--- src/rtl/instr_issue_queue_if.sv ---
// -----------------------------------------------------------------------------
// instr_issue_queue_if
// Groups the two streaming handshakes of the issue queue:
//   write side : i_wr_instr / i_wr_valid  ->  o_wr_ready
//   issue side : o_instr / o_valid        ->  i_ready (from CORE)
// Signal names are as seen from the queue. The queue uses the slave modport;
// the producer/consumer environment uses the master modport.
// -----------------------------------------------------------------------------
interface instr_issue_queue_if;
    logic [31:0] i_wr_instr;
    logic        i_wr_valid;
    logic        o_wr_ready;
    logic [31:0] o_instr;
    logic        o_valid;
    logic        i_ready;

    modport slave (
        input  i_wr_instr, i_wr_valid, i_ready,
        output o_wr_ready, o_instr, o_valid
    );

    modport master (
        output i_wr_instr, i_wr_valid, i_ready,
        input  o_wr_ready, o_instr, o_valid
    );
endinterface

--- src/rtl/instr_issue_queue.sv ---
// -----------------------------------------------------------------------------
// instr_issue_queue
// Instruction FIFO plus run/halt issue sequencer feeding CORE.
// Instruction format: {op[1:0], rd[4:0], rs1[4:0], rs2[4:0], 15'd0}.
// An instruction whose op equals HALT_OP is consumed here, never issued, and
// parks the sequencer in HALTED until the next i_start.
//
// Ports:
//   i_CLK, i_RSTn  clock, asynchronous active-low reset
//   bus            write handshake (i_wr_instr/i_wr_valid/o_wr_ready) and
//                  issue handshake (o_instr/o_valid/i_ready)
//   i_start        pulse: IDLE->RUN or HALTED->RUN
//   i_flush        pulse: empty FIFO, drop output, clear counter, go IDLE
//   o_level        FIFO occupancy (output register not included)
//   o_issued       completed handshakes, wraps modulo 2^CNT_WIDTH
//   o_busy         sequencer in RUN
//   o_halted       sequencer in HALTED
// -----------------------------------------------------------------------------
module instr_issue_queue #(
    parameter int         DEPTH     = 8,
    parameter int         CNT_WIDTH = 8,
    parameter logic [1:0] HALT_OP   = 2'b11
) (
    input  logic                       i_CLK,
    input  logic                       i_RSTn,
    instr_issue_queue_if.slave         bus,
    input  logic                       i_start,
    input  logic                       i_flush,
    output logic [$clog2(DEPTH):0]     o_level,
    output logic [CNT_WIDTH-1:0]       o_issued,
    output logic                       o_busy,
    output logic                       o_halted
);

    localparam int PTR_W = $clog2(DEPTH);
    localparam int LVL_W = PTR_W + 1;

    typedef enum logic [1:0] {
        ST_IDLE   = 2'd0,
        ST_RUN    = 2'd1,
        ST_HALTED = 2'd2
    } state_t;

    state_t                 r_state;
    state_t                 w_state_nxt;

    logic [31:0]            r_mem [DEPTH];
    logic [PTR_W-1:0]       r_wr_ptr;
    logic [PTR_W-1:0]       r_rd_ptr;
    logic [LVL_W-1:0]       r_level;
    logic [31:0]            r_instr;
    logic                   r_valid;
    logic [CNT_WIDTH-1:0]   r_issued;

    logic                   w_full;
    logic                   w_empty;
    logic                   w_push;
    logic                   w_xfer;
    logic                   w_slot_free;
    logic [31:0]            w_head;
    logic                   w_head_halt;
    logic                   w_pop;
    logic                   w_pop_instr;
    logic                   w_pop_halt;

    // Full/empty come from the occupancy counter, so the pointers may wrap freely.
    assign w_full      = (r_level == LVL_W'(DEPTH));
    assign w_empty     = (r_level == '0);

    // No pass-through: readiness depends on occupancy alone, not on a same-edge pop.
    assign bus.o_wr_ready = !w_full;
    assign w_push      = bus.i_wr_valid && !w_full && !i_flush;

    assign w_xfer      = r_valid && bus.i_ready;
    assign w_slot_free = !r_valid || w_xfer;

    assign w_head      = r_mem[r_rd_ptr];
    assign w_head_halt = (w_head[31:30] == HALT_OP);

    // Pops happen only in RUN, only into a free output slot, never on a flush.
    assign w_pop       = (r_state == ST_RUN) && !w_empty && w_slot_free && !i_flush;
    assign w_pop_instr = w_pop && !w_head_halt;
    assign w_pop_halt  = w_pop &&  w_head_halt;

    // ---------------- FSM: state register ----------------
    // NOTE: sequential state is always assigned with non-blocking (<=) so every
    // register samples pre-edge values regardless of block ordering.
    always_ff @(posedge i_CLK or negedge i_RSTn) begin
        if (!i_RSTn) r_state <= ST_IDLE;
        else         r_state <= w_state_nxt;
    end

    // ---------------- FSM: next-state logic ----------------
    // NOTE: the default assignment at the top keeps this block free of latches.
    always_comb begin
        w_state_nxt = r_state;
        if (i_flush) begin
            w_state_nxt = ST_IDLE;
        end else begin
            unique case (r_state)
                ST_IDLE:   if (i_start)    w_state_nxt = ST_RUN;
                ST_RUN:    if (w_pop_halt) w_state_nxt = ST_HALTED;
                ST_HALTED: if (i_start)    w_state_nxt = ST_RUN;
                default:                   w_state_nxt = ST_IDLE;
            endcase
        end
    end

    // ---------------- FSM: output logic ----------------
    always_comb begin
        o_busy   = (r_state == ST_RUN);
        o_halted = (r_state == ST_HALTED);
    end

    // ---------------- FIFO storage ----------------
    // NOTE: the storage array has no reset; validity is tracked entirely by
    // the pointers and r_level, which keeps the array a plain RAM.
    always_ff @(posedge i_CLK) begin
        if (w_push) r_mem[r_wr_ptr] <= bus.i_wr_instr;
    end

    always_ff @(posedge i_CLK or negedge i_RSTn) begin
        if (!i_RSTn) begin
            r_wr_ptr <= '0;
            r_rd_ptr <= '0;
            r_level  <= '0;
        end else if (i_flush) begin
            r_wr_ptr <= '0;
            r_rd_ptr <= '0;
            r_level  <= '0;
        end else begin
            if (w_push) r_wr_ptr <= r_wr_ptr + PTR_W'(1);
            if (w_pop)  r_rd_ptr <= r_rd_ptr + PTR_W'(1);
            // A discarded HALT still leaves the FIFO, so it counts as a pop.
            unique case ({w_push, w_pop})
                2'b10:   r_level <= r_level + LVL_W'(1);
                2'b01:   r_level <= r_level - LVL_W'(1);
                default: r_level <= r_level;
            endcase
        end
    end

    // ---------------- Output register and issue counter ----------------
    always_ff @(posedge i_CLK or negedge i_RSTn) begin
        if (!i_RSTn) begin
            r_instr  <= '0;
            r_valid  <= 1'b0;
            r_issued <= '0;
        end else if (i_flush) begin
            r_valid  <= 1'b0;
            r_issued <= '0;
        end else begin
            if (w_xfer) r_issued <= r_issued + CNT_WIDTH'(1);
            // r_instr only changes when the slot is free, so it stays stable
            // while a transfer is pending.
            if (w_pop_instr) begin
                r_instr <= w_head;
                r_valid <= 1'b1;
            end else if (w_xfer) begin
                r_valid <= 1'b0;
            end
        end
    end

    assign bus.o_instr = r_instr;
    assign bus.o_valid = r_valid;
    assign o_level     = r_level;
    assign o_issued    = r_issued;

endmodule

--- src/flat_wrapper.sv ---
// flat-port wrapper written by rule: the top's interface ports become plain ports
module instr_issue_queue_flat 
#(
    parameter int         DEPTH     = 8,
    parameter int         CNT_WIDTH = 8,
    parameter logic [1:0] HALT_OP   = 2'b11
)
  (i_CLK, i_RSTn, i_start, i_flush, o_level, o_issued, o_busy, o_halted, bus_i_wr_instr, bus_i_wr_valid, bus_i_ready, bus_o_wr_ready, bus_o_instr, bus_o_valid);
  instr_issue_queue_if bus_i ();
  input  logic i_CLK;
  input  logic i_RSTn;
  input  logic i_start;
  input  logic i_flush;
  output logic [$clog2(DEPTH):0] o_level;
  output logic [CNT_WIDTH-1:0] o_issued;
  output logic o_busy;
  output logic o_halted;
  input wire logic [$bits(bus_i.i_wr_instr)-1:0] bus_i_wr_instr;
  input wire logic [$bits(bus_i.i_wr_valid)-1:0] bus_i_wr_valid;
  input wire logic [$bits(bus_i.i_ready)-1:0] bus_i_ready;
  output wire logic [$bits(bus_i.o_wr_ready)-1:0] bus_o_wr_ready;
  output wire logic [$bits(bus_i.o_instr)-1:0] bus_o_instr;
  output wire logic [$bits(bus_i.o_valid)-1:0] bus_o_valid;
  assign bus_i.i_wr_instr = bus_i_wr_instr;
  assign bus_i.i_wr_valid = bus_i_wr_valid;
  assign bus_i.i_ready = bus_i_ready;
  assign bus_o_wr_ready = bus_i.o_wr_ready;
  assign bus_o_instr = bus_i.o_instr;
  assign bus_o_valid = bus_i.o_valid;
  instr_issue_queue #(.DEPTH(DEPTH), .CNT_WIDTH(CNT_WIDTH), .HALT_OP(HALT_OP)) u_core (.i_CLK(i_CLK), .i_RSTn(i_RSTn), .bus(bus_i), .i_start(i_start), .i_flush(i_flush), .o_level(o_level), .o_issued(o_issued), .o_busy(o_busy), .o_halted(o_halted));
endmodule
--- config.mk ---
export PLATFORM = ihp-sg13g2
export DESIGN_NAME = instr_issue_queue_flat
export DESIGN_NICKNAME = d
export VERILOG_FILES = /design/src/rtl/instr_issue_queue_if.sv /design/src/rtl/instr_issue_queue.sv /design/src/flat_wrapper.sv
export SDC_FILE = /design/constraint.sdc
export NUM_CORES = 1
export LEC_CHECK = 0
export ABC_AREA = 1
export BUFFER_PORTS_ARGS = -buffer_cell sg13g2_buf_4
export CORE_MARGIN = 24
export CORE_UTILIZATION = 61
export DETAILED_ROUTE_END_ITERATION = 7
export GPL_TIMING_DRIVEN = 0
export PLACE_DENSITY = 0.83
export SYNTH_ARGS = -nofsm -noshare
export SYNTH_HDL_FRONTEND = slang
export SYNTH_SLANG_ARGS = --single-unit
--- constraint.sdc ---
create_clock -name i_CLK -period 4.3 [get_ports i_CLK]
set_clock_uncertainty 0.2 [all_clocks]
set_input_delay 0.86 -clock i_CLK [delete_from_list [all_inputs] [get_ports i_CLK]]
set_output_delay 0.86 -clock i_CLK [all_outputs]
set_load 0.05 [all_outputs]
# Yosys cells after proc, flatten, opt, wreduce, memory -nomap -nowiden
# Memory sizes are Yosys's and may differ from the RTL's.
# Index checks and enable logic that the tools add are counted.
# W data, S select, Z words.
dict set report totals {
  input_bits 38
  regBits 53
  mem_bits_rw 256
  word_cells 63
  output_inout_bits 48
  n_memories 1
}
# memory words width rd rd_ports_with_merged_regs write_ports line_no
set memory_table {}
lappend memory_table {u_core.r_mem 8 32 1 0 1 instr_issue_queue.sv:47} ;# logic [31:0] r_mem [DEPTH];
dict set report classes {
  n_reduce_logical 24
  add_sub_neg 5
  n_eq_ne 8
  n_bitwise 1
  mux 17
}
# op count
set ops {}
lappend ops {{$mux W8} 2}
lappend ops {{$mux W3} 4}
lappend ops {{$add A8 B1 Y8 const B} 1}
lappend ops {{$logic_and A1 B1 Y1} 8}
lappend ops {{$pmux W4 S2} 1}
lappend ops {{$add A3 B1 Y3 const B} 2}
lappend ops {{$eq A2 B2 Y1 const B} 3}
lappend ops {{$mux W2} 3}
lappend ops {{$reduce_bool A2 Y1} 3}
lappend ops {{$reduce_bool A3 Y1} 2}
lappend ops {{$logic_not A1 Y1} 5}
lappend ops {{$mux W1} 5}
lappend ops {{$add A4 B1 Y4 const B} 1}
lappend ops {{$eq A2 B1 Y1 const B} 2}
lappend ops {{$eq A4 B4 Y1 const B} 1}
lappend ops {{$logic_not A4 Y1} 1}
lappend ops {{$mux W4} 1}
lappend ops {{$pmux W2 S2} 1}
lappend ops {{$reduce_and A2 Y1} 2}
lappend ops {{$sub A4 B1 Y4 const B} 1}
lappend ops {{$ne A3 B1 Y1 const B} 1}
lappend ops {{$ne A3 B2 Y1 const B} 1}
lappend ops {{$logic_not A2 Y1} 1}
lappend ops {{$reduce_or A2 Y1} 1}
lappend ops {{other kinds (2)} 2}

# Longest topological paths before layout
# Gate-level depths: netlist of run 1.
dict set report logic_depth {
  depth_word 9
  ltp_mapped 14
  mapped_depth_nobuf 14
}

# Least setup slack after synthesis of run 1
# No wires, ideal clock.
dict set report synth_path {
  path_type {in2reg}
  from {input port i_flush}
  to {register u_core.r_level[3], in the netlist u_core.o_level[3]}
  setup_ns 0.118
  required_time_ns 3.982
  path_buffers 2
  stages 12
  slack_ns 2.266
  t_arrival_ns 1.716
  cell_sequence {buf_8 -> nor3_2 -> nor2b_2 -> buf_8 -> nand2_2 -> nor2_2 -> a21oi_2 -> nor2_2 -> nor2_1 -> nand2_2 -> nand3_1 -> nand2_1}
}
dict set report synth_between {
  elab_chain_len 5
  elab_cells_between_ends 8
  cone_classes {eq/ne (2); mux (2); reduce/logical (4)}
}
# element line_no
set synth_lines {}
lappend synth_lines {{start: declaration} flat_wrapper.sv:13} ;# input logic i_flush;
lappend synth_lines {{$logic_not A1 Y1} {instr_issue_queue.sv:72, instr_issue_queue.sv:81}}
lappend synth_lines {{$logic_and A1 B1 Y1, on equally long branches} {instr_issue_queue.sv:81, instr_issue_queue.sv:72}}
lappend synth_lines {{$eq A2 B1 Y1 / $eq A2 B2 Y1 (equally long branches)} instr_issue_queue.sv:135} ;# unique case ({w_push, w_pop})
lappend synth_lines {{$pmux W4 S2} instr_issue_queue.sv:135}
lappend synth_lines {{$mux W4} instr_issue_queue.sv:127} ;# end else if (i_flush) begin
lappend synth_lines {{end signal: assignment} instr_issue_queue.sv:136} ;# 2'b10: r_level <= r_level + LVL_W'(1);
lappend synth_lines {{end signal: assignment} instr_issue_queue.sv:137} ;# 2'b01: r_level <= r_level - LVL_W'(1);
lappend synth_lines {{end signal: assignment} instr_issue_queue.sv:138} ;# default: r_level <= r_level;
lappend synth_lines {{end: declaration} instr_issue_queue.sv:50} ;# logic [LVL_W-1:0] r_level;
# Several ways; a longest one is shown, not always the timed one.
# A chain may end at the register's enable or synchronous reset.

# Worst setup path in the final report of run 1
dict set report layout_path {
  from {register u_core.r_rd_ptr[0]}
  to {register u_core.r_instr[0], in the netlist u_core.bus.o_instr[0]}
}
dict set report layout_between {
  elab_chain_len 5
}
# element line_no
set layout_lines {}
lappend layout_lines {{start: declaration} instr_issue_queue.sv:49} ;# logic [PTR_W-1:0] r_rd_ptr;
lappend layout_lines {{start signal: assignment} instr_issue_queue.sv:133} ;# if (w_pop) r_rd_ptr <= r_rd_ptr + PTR_W'(1);
lappend layout_lines {{$mem_v2 Z8 W32 *} n/a}
lappend layout_lines {{$eq A2 B2 Y1} instr_issue_queue.sv:78} ;# assign w_head_halt = (w_head[31:30] == HALT_OP);
lappend layout_lines {{$logic_not A1 Y1} instr_issue_queue.sv:82} ;# assign w_pop_instr = w_pop && !w_head_halt;
lappend layout_lines {{$logic_and A1 B1 Y1} instr_issue_queue.sv:82}
lappend layout_lines {{$reduce_and A2 Y1 (no source line)} n/a}
lappend layout_lines {{end signal: assignment} instr_issue_queue.sv:157} ;# r_instr <= w_head;
lappend layout_lines {{end: declaration} instr_issue_queue.sv:51} ;# logic [31:0] r_instr;
# Every way passes the cells marked *; elsewhere a longest branch is shown, timed or not.

==> run_results.csv, run 1 <==
group,metric,value,unit
synthesis,synth-compound-area-share,17.7,%
clock_network,cts_hold_buf,0,
clock_network,ctsLongestPathBuffers,3,
place,io_buffers,84,
worst_setup_path,startpoint_type,"register",
power,combinationalPowerShare,17.3,%
drt,vias_per_cell,6.53,
drt,drcViolationCount,0,
floorplan,chipWidth,252,um
timing,fin_tns_setup,0,ns
worst_setup_path,slowest_delay,0.34,ns
clock_network,htree_levels,3,
timing,final-hold-violation-count,0,
timing,fin_crit_sh,71.2,%
drt,wl_metal2,30700,um
drt,vias,12726,
timing,setup_viol,0,
power,p_sw,0.00202,W
synthesis,synth-seq-cells,309,
floorplan,dieArea,63700,sq um
worst_setup_path,path_cells,"buf_8 > buf_1 > nand2_2 > buf_8 > buf_1 > inv_8 > buf_1 > a22oi_1 > a21oi_1 > a21oi_2 > nand2b_1 > nand2_1 > buf_8 > buf_1 > buf_8 > buf_1 > nand2_1 > o21ai_1",
synthesis,yosys_warnings,1,
run,drv_cap,0,
clock_network,clkSinkCount,309,
global_routing,gr-total-overflow,0,
final_layout,multi_input_area,8740,sq um
clock_network,cts_root_buf,"buf_8",
min_path,min_from,"u_core.r_mem[0][28]$_DFFE_PP_",
synthesis,synth_xor_xnor_area_share,0.114,%
clock_network,cts_tree,"done",
global_routing,antenna_found_initial,0,
worst_setup_path,r2r_slack,1.24,ns
synthesis,yosysSeqAreaShare,59.5,%
power,seq_power_share,56.8,%
final_layout,fin_nets,1986,
worst_setup_path,cp_common_cell,"buf_1",
floorplan,io_pins,86,
synthesis,muxShareOfSynthArea,1.71,%
clock_network,cts_setup_buffers,0,
clock_network,path_clk_slew,0.03,ns
synthesis,netlist_area,25500,sq um
global_routing,grt_pass1_wl,97600,um
synthesis,synth-main-ff-cell,"dfrbpq_1",
drt,drtIter0Drc,1251,
outcome,status,"finished, final reports clean",
final_layout,diodes,0,
drt,wirelength,66800,um
timing,tightest_slew,0.440,ns
global_routing,grtUsageTotal,13.5,%
timing,max_slew_margin,82.5,%
final_layout,syn2layout_area_growth,23.3,%
worst_setup_path,crit_path_start,"u_core.r_rd_ptr[0]$_DFFE_PN0P_",
synthesis,synth.distinct_cells,33,
clock_network,clock_latency,0.31,ns
min_path,hold_class,"register to register",
worst_setup_path,slowest_stage,"buf_1",
floorplan,core_area,40900,sq um
clock_network,cts_resized,0,
worst_setup_path,crit_required,4.27,ns
worst_setup_path,crit_fanout,8,
timing,clock.fmax,327,MHz
synthesis,synth_comb_area_leader,"compound AO/OA/AOI/OAI gates",
synthesis,syn_inst,1448,
worst_setup_path,arrival,3.03,ns
synthesis,syn_area_per_cell,17.6,sq um
floorplan,fp-row-count,53,
drt,dr_wl_metal3,29300,um
floorplan,dieHeight,252,um
worst_setup_path,critical_path_class,"register to register",
place,hpwlAfterDp,49900,um
final_layout,final_cell_area,31400,sq um
timing,drv_fanout,0,
power,p_sw_share,22.3,%
final_layout,seq_area,15100,sq um
power,p_int,0.00703,W
power,powerDensity,289,nW/um^2
floorplan,nWellTaps,0,
drt,wire_per_inst,34.3,um
final_layout,drive_above_1_share,11.6,%
drt,dr.pass1.iters,5,
final_layout,n_fill_cell,1725,
power,p_leak,803,nW
timing,rsz0062_at_grt,"no",
worst_setup_path,critical_path.endpoint_type,"register",
power,p_clk_share,25.8,%
drt,ant_nets,0,
worst_setup_path,reg2reg_from,"u_core.r_rd_ptr[0]$_DFFE_PN0P_",
synthesis,synth-simple-area-share,14.8,%
clock_network,cts_buffers,48,
timing,period_minus_slack,3.06,ns
timing,slew_viol_final,0,
place,gp_congestion,0.497,
global_routing,first_global_vias,12215,
global_routing,grt_max_degree,9,
floorplan,initial_utilization,62.3,%
power,peakVddDrop,4560,uV
drt,wl_metal4,6420,um
place,dpl_cell_area,29300,sq um
[metal layers]
| metal | up-vias | track usage [%] | share of wire [%] |
|---|---|---|---|
| Metal1 | 5914 | - | - |
| Metal2 | 5979 | 33.0 | 46 |
| Metal3 | 800 | 21.5 | 44 |
| Metal4 | 33 | 0.926 | 9.6 |
| Metal5 | - | 0.0161 | 0.42 |
[critical path, delay by kind of cell, from the launching register on]
family / cells / cell delay [ns]
buffers and inverters: 10 / 1.76
AND/OR/NAND/NOR: 4 / 0.43
flip-flops: 1 / 0.18
AO/OA/AOI/OAI: 4 / 0.34
[cells in the final DEF, fill, tap and decap left out, drive strengths merged]
cell type / instances
a21o: 39
a21oi: 33
a221oi: 47
a22oi: 16
and2: 1
buf: 349
dfrbpq: 309
inv: 85
mux2: 24
nand2: 316
nand2b: 50
nand3: 27
nand3b: 1
nand4: 3
nor2: 30
nor2b: 23
nor3: 11
nor4: 9
o21ai: 314
or2: 3
tiehi: 256
xnor2: 2
[per-stage QoR]
step | power, W | hold WS, ns | setup slack (ns) | utilization, % | instances
2_1_floorplan | 0.00612 | 0.0654 | 2.27 | - | 1703
3_5_place_dp | 0.00669 | 0.0798 | 1.26 | 71.8 | 1898
5_1_grt | 0.00931 | 0.100 | 1.01 | 76.8 | 1948
4_1_cts | 0.00902 | 0.0876 | 1.23 | 76.8 | 1948
3_3_place_gp | 0.00658 | 0.0752 | 2.11 | 69.8 | 1787
6_report | 0.00906 | 0.0838 | 1.24 | 76.8 | 1948
[cell families (layout without fill, tap and decap cells)]
group,count (synthesis),after routing
simple gates,474,474
other cells,1,256
xor+xnor,2,2
buf+inv,189,434
flops,309,309
compound gates,449,449
mux,24,24
[worst paths after layout]
kind                                                endpoint  cells after the start
min in group asynchronous  u_core.bus.o_instr[8]$_DFFE_PN0P_                      2
min reg2reg                    u_core.r_mem[0][28]$_DFFE_PP_                      2
min                            u_core.r_mem[0][28]$_DFFE_PP_                      2
max in group asynchronous     u_core.r_rd_ptr[2]$_DFFE_PN0P_                      5
max                        u_core.bus.o_instr[0]$_DFFE_PN0P_                     18
max reg2reg                u_core.bus.o_instr[0]$_DFFE_PN0P_                     18
[synth_stat cells, types with 16 or more instances]
| cell type | instances | share of area (%) |
|---|---|---|
| a22oi_1 | 16 | 0.68 |
| a221oi_1 | 47 | 2.7 |
| inv_1 | 77 | 1.6 |
| nand2b_1 | 50 | 1.8 |
| a21o_1 | 39 | 1.9 |
| nor2b_1 | 20 | 0.71 |
| buf_2 | 46 | 1.6 |
| a21oi_1 | 31 | 1.1 |
| nand2_1 | 308 | 8.8 |
| nand3_1 | 27 | 0.96 |
| mux2_1 | 24 | 1.7 |
| buf_1 | 40 | 1.1 |
| dfrbpq_1 | 309 | 59 |
| nor2_1 | 24 | 0.68 |
| o21ai_1 | 314 | 11 |
[flip-flops by register name, summed over array words and instances (netlist names)]
register and count:
u_core.bus.o_instr 32, u_core.bus.o_valid 1, u_core.o_issued 8, u_core.o_level 4, u_core.r_mem 256, u_core.r_rd_ptr 3, u_core.r_state 2, u_core.r_wr_ptr 3
[power by group through the flow]
| stage | clock network, W | registers [W] | logic (W) |
|---|---|---|---|
| floorplan | 0 | 0.00533 | 0.000788 |
| finish | 0.00234 | 0.00515 | 0.00157 |
| detailed placement | 0 | 0.00516 | 0.00153 |
| global placement | 0 | 0.00513 | 0.00145 |
| CTS | 0.00232 | 0.00514 | 0.00156 |
| global route | 0.00242 | 0.00518 | 0.00171 |
[cell type report]
class                      count  area share [%]
sequential                   309            48.2
inverter                      85            1.60
buffer                       104            3.41
clock buffer                  50            6.53
multi-input combinational    949            27.9
timing repair buffer         195            6.45
tie                          256            5.92
Note: power is estimated with default switching activity, not from simulation.
==> inputs of run 2 (changes only) <==
--- a/config.mk
+++ b/config.mk
@@ -5,13 +5,13 @@
 export SDC_FILE = /design/constraint.sdc
 export NUM_CORES = 1
 export LEC_CHECK = 0
-export ABC_AREA = 1
+export ABC_AREA = 0
 export BUFFER_PORTS_ARGS = -buffer_cell sg13g2_buf_4
 export CORE_MARGIN = 24
-export CORE_UTILIZATION = 61
+export CORE_UTILIZATION = 54
 export DETAILED_ROUTE_END_ITERATION = 7
 export GPL_TIMING_DRIVEN = 0
-export PLACE_DENSITY = 0.83
+export PLACE_DENSITY = 0.78
 export SYNTH_ARGS = -nofsm -noshare
 export SYNTH_HDL_FRONTEND = slang
 export SYNTH_SLANG_ARGS = --single-unit
==> constraint.sdc (replaced) <==
create_clock -name i_CLK -period 2.7 [get_ports i_CLK]
set_clock_uncertainty 0.2 [all_clocks]
set_input_delay 0.54 -clock i_CLK [delete_from_list [all_inputs] [get_ports i_CLK]]
set_output_delay 0.54 -clock i_CLK [all_outputs]
set_load 0.05 [all_outputs]
==> run 2 against run 1 <==
Flip-flop and latch count stayed put. First-iteration DRC count is 74% lower. Critical path type unchanged. Clock power is 59% higher. Combinational power is 48% higher. Sequential share of layout area is 1.0 points higher. Area after synthesis is 0.78% higher. Via count is 39% lower. Clock-buffer cell count stayed put. Hold slack better by 0.031 ns. Non-clock buffer count is 100 lower. Power is 57% higher. Routed wire length is 33% lower.
==> run_results.csv, run 2 <==
group,metric,value,unit
drt,ant_nets,0,
drt,wire_per_inst,34.2,um
drt,wl_metal2,23300,um
floorplan,dieArea,70700,sq um
clock_network,clock_latency,0.31,ns
run,drv_cap,0,
drt,vias_per_cell,5.93,
power,peakVddDrop,6210,uV
place,gp_congestion,0.485,
floorplan,io_pins,86,
final_layout,syn2layout_area_growth,19.7,%
drt,drtIter0Drc,324,
floorplan,fp-row-count,57,
drt,dr_wl_metal3,20600,um
floorplan,core_area,47000,sq um
drt,drcViolationCount,0,
floorplan,initial_utilization,54.6,%
power,p_leak,1260,nW
worst_setup_path,r2r-end,"u_core.bus.o_instr[14]$_DFFE_PN0P_",
synthesis,ys_top_cells_by_area,"dfrbpq_1, mux2_1, mux4_1",
place,hpwlAfterDp,33600,um
worst_setup_path,critical_path_class,"register to register",
final_layout,largest_reg_flops,256,
timing,slew_viol_final,0,
global_routing,grt_max_degree,9,
synthesis,synth.distinct_cells,37,
worst_setup_path,critical_path.endpoint_type,"register",
timing,period_minus_slack,2.25,ns
clock_network,path_clk_slew,0.03,ns
global_routing,gr-total-overflow,0,
timing,clock.fmax,444,MHz
clock_network,cts_resized,0,
timing,drv_fanout,0,
power,powerDensity,462,nW/um^2
global_routing,antenna_found_initial,0,
worst_setup_path,startpoint_type,"register",
synthesis,synth-seq-cells,309,
clock_network,ctsLongestPathBuffers,3,
timing,fin_tns_setup,0,ns
global_routing,grt_pass1_wl,67500,um
synthesis,netlist_area,25700,sq um
final_layout,final_cell_mix,"mux2_1, dfrbpq_1, tiehi",
synthesis,yosys-top-cells-count,"mux2_1, dfrbpq_1, mux4_1",
floorplan,chipWidth,266,um
final_layout,n_fill_cell,2014,
min_path,hold_class,"register to register",
synthesis,synth-main-ff-cell,"dfrbpq_1",
final_layout,fin_nets,1347,
synthesis,yosys_warnings,1,
clock_network,htree_levels,3,
timing,fin_crit_sh,83.4,%
synthesis,syn_area_per_cell,28.6,sq um
worst_setup_path,crit_required,2.68,ns
timing,final-hold-violation-count,0,
drt,vias,7757,
synthesis,yosysTopAreaCell,"dfrbpq_1",
min_path,min_from,"u_core.r_mem[2][3]$_DFFE_PP_",
global_routing,grtUsageTotal,8.41,%
global_routing,first_global_vias,8568,
clock_network,cts_setup_buffers,0,
clock_network,cts_tree,"done",
drt,dr.pass1.iters,4,
clock_network,clkSinkCount,309,
floorplan,nWellTaps,0,
clock_network,cts_hold_buf,0,
final_layout,largest_register,"u_core.r_mem",
synthesis,yosysTopAreaCellShare,59.0,%
final_layout,drive_above_1_share,12.1,%
final_layout,final_common_cell,"mux2_1",
worst_setup_path,crit_fanout,8,
worst_setup_path,reg2reg_from,"u_core.r_rd_ptr[0]$_DFFE_PN0P_",
floorplan,dieHeight,266,um
clock_network,cts_buffers,48,
timing,rsz0062_at_grt,"no",
synthesis,synthMostInstantiatedCell,"mux2_1",
drt,wirelength,44700,um
final_layout,finalNonFillerCells,1309,
timing,max_slew_margin,79.3,%
clock_network,cts_root_buf,"buf_8",
synthesis,syn_inst,896,
synthesis,yosysSeqAreaShare,59.0,%
worst_setup_path,arrival,2.23,ns
timing,tightest_slew,0.520,ns
place,numPlacedInstances,1259,
timing,setup_viol,0,
place,io_buffers,52,
drt,wl_metal4,873,um
min_path,min_to,"u_core.r_mem[2][3]$_DFFE_PP_",
worst_setup_path,rr_worst_depth,11,
min_path,holdPathStages,1,
final_layout,diodes,0,
outcome,status,"finished, final reports clean",
worst_setup_path,r2r_slack,0.45,ns
## run 2: cell count changes in the layout (fill, tap and decap cells not counted), sizes merged, moves of 38 or more
cell / before / now
a21o: 39 / 1
mux4: 0 / 62
inv: 85 / 10
a221oi: 47 / 3
nand2b: 50 / 3
buf: 349 / 249
o21ai: 314 / 2
nand2: 316 / 9
mux2: 24 / 324
## run 2: routing by layer
layer	vias up	GRT usage (%)	part of all wire (%)
Metal1	4135	-	-
Metal5	-	0	0
Metal4	2	0.228	2.0
Metal2	3540	20.2	52
Metal3	80	13.9	46
## run 2: cell families after synthesis
family | Yosys count | synth area share [%]
and+or+nand+nor | 69 | 2.69
muxes | 386 | 32.1
DFF | 309 | 59.0
buffers and inverters | 101 | 4.65
other | 1 | 0.0283
AOI/OAI and AO/OA | 14 | 0.608
xor gates and xnor gates | 16 | 0.905
## run 2: area by class of cell
type	count	area (sq um)	share of cell area, %
clock buffers	50	2050	6.67
inverters	10	54.4	0.177
tie cells	256	1860	6.05
flip-flops and latches	309	15100	49.3
plain buffers	91	1140	3.71
multi-input cells	485	9320	30.3
repair buffers	108	1160	3.78
## run 2: worst max-delay path by stage
stage                                   start                                  to  slack [ns]  cells after the start
6_report       u_core.r_rd_ptr[0]$_DFFE_PN0P_  u_core.bus.o_instr[14]$_DFFE_PN0P_        0.45                     11
5_1_grt        u_core.r_rd_ptr[0]$_DFFE_PN0P_  u_core.bus.o_instr[15]$_DFFE_PN0P_        0.30                     11
4_1_cts        u_core.r_rd_ptr[0]$_DFFE_PN0P_  u_core.bus.o_instr[12]$_DFFE_PN0P_        0.41                     11
3_5_place_dp                          i_flush  u_core.bus.o_instr[12]$_DFFE_PN0P_        0.21                      9
3_3_place_gp                   bus_i_wr_valid       u_core.r_mem[0][23]$_DFFE_PP_        0.51                      8
2_1_floorplan                         i_flush  u_core.bus.o_instr[10]$_DFFE_PN0P_        0.86                      7
## run 2: where the power goes
group | internal [W] | switching [W]
Combinational | 0.00132 | 0.00101
Clock | 0.00242 | 0.00131
Sequential | 0.00773 | 0.000401
## run 2: metrics by stage
| stage | util, % | worst slack (ns) | power (W) | hold WS (ns) | cell area [sq um] |
|---|---|---|---|---|---|
| after global routing | 65.4 | 0.298 | 0.0146 | 0.120 | 30700 |
| after CTS | 65.4 | 0.414 | 0.0142 | 0.118 | 30700 |
| after global placement | 60.2 | 0.515 | 0.0104 | 0.108 | 28300 |
| after detailed placement | 61.1 | 0.207 | 0.0105 | 0.109 | 28700 |
| after floorplan | - | 0.859 | 0.00981 | 0.0963 | 27500 |
| final | 65.4 | 0.449 | 0.0142 | 0.115 | 30700 |
## run 2: worst max-delay path, stage by stage (launching register included)
cell	delay (ns)
dfrbpq_1	0.17
buf_2	0.15
buf_8	0.12
buf_1	0.21
mux2_1	0.22
mux4_1	0.23
nor2b_2	0.08
or2_1	0.10
buf_8	0.10
buf_16	0.08
buf_1	0.25
mux2_1	0.23
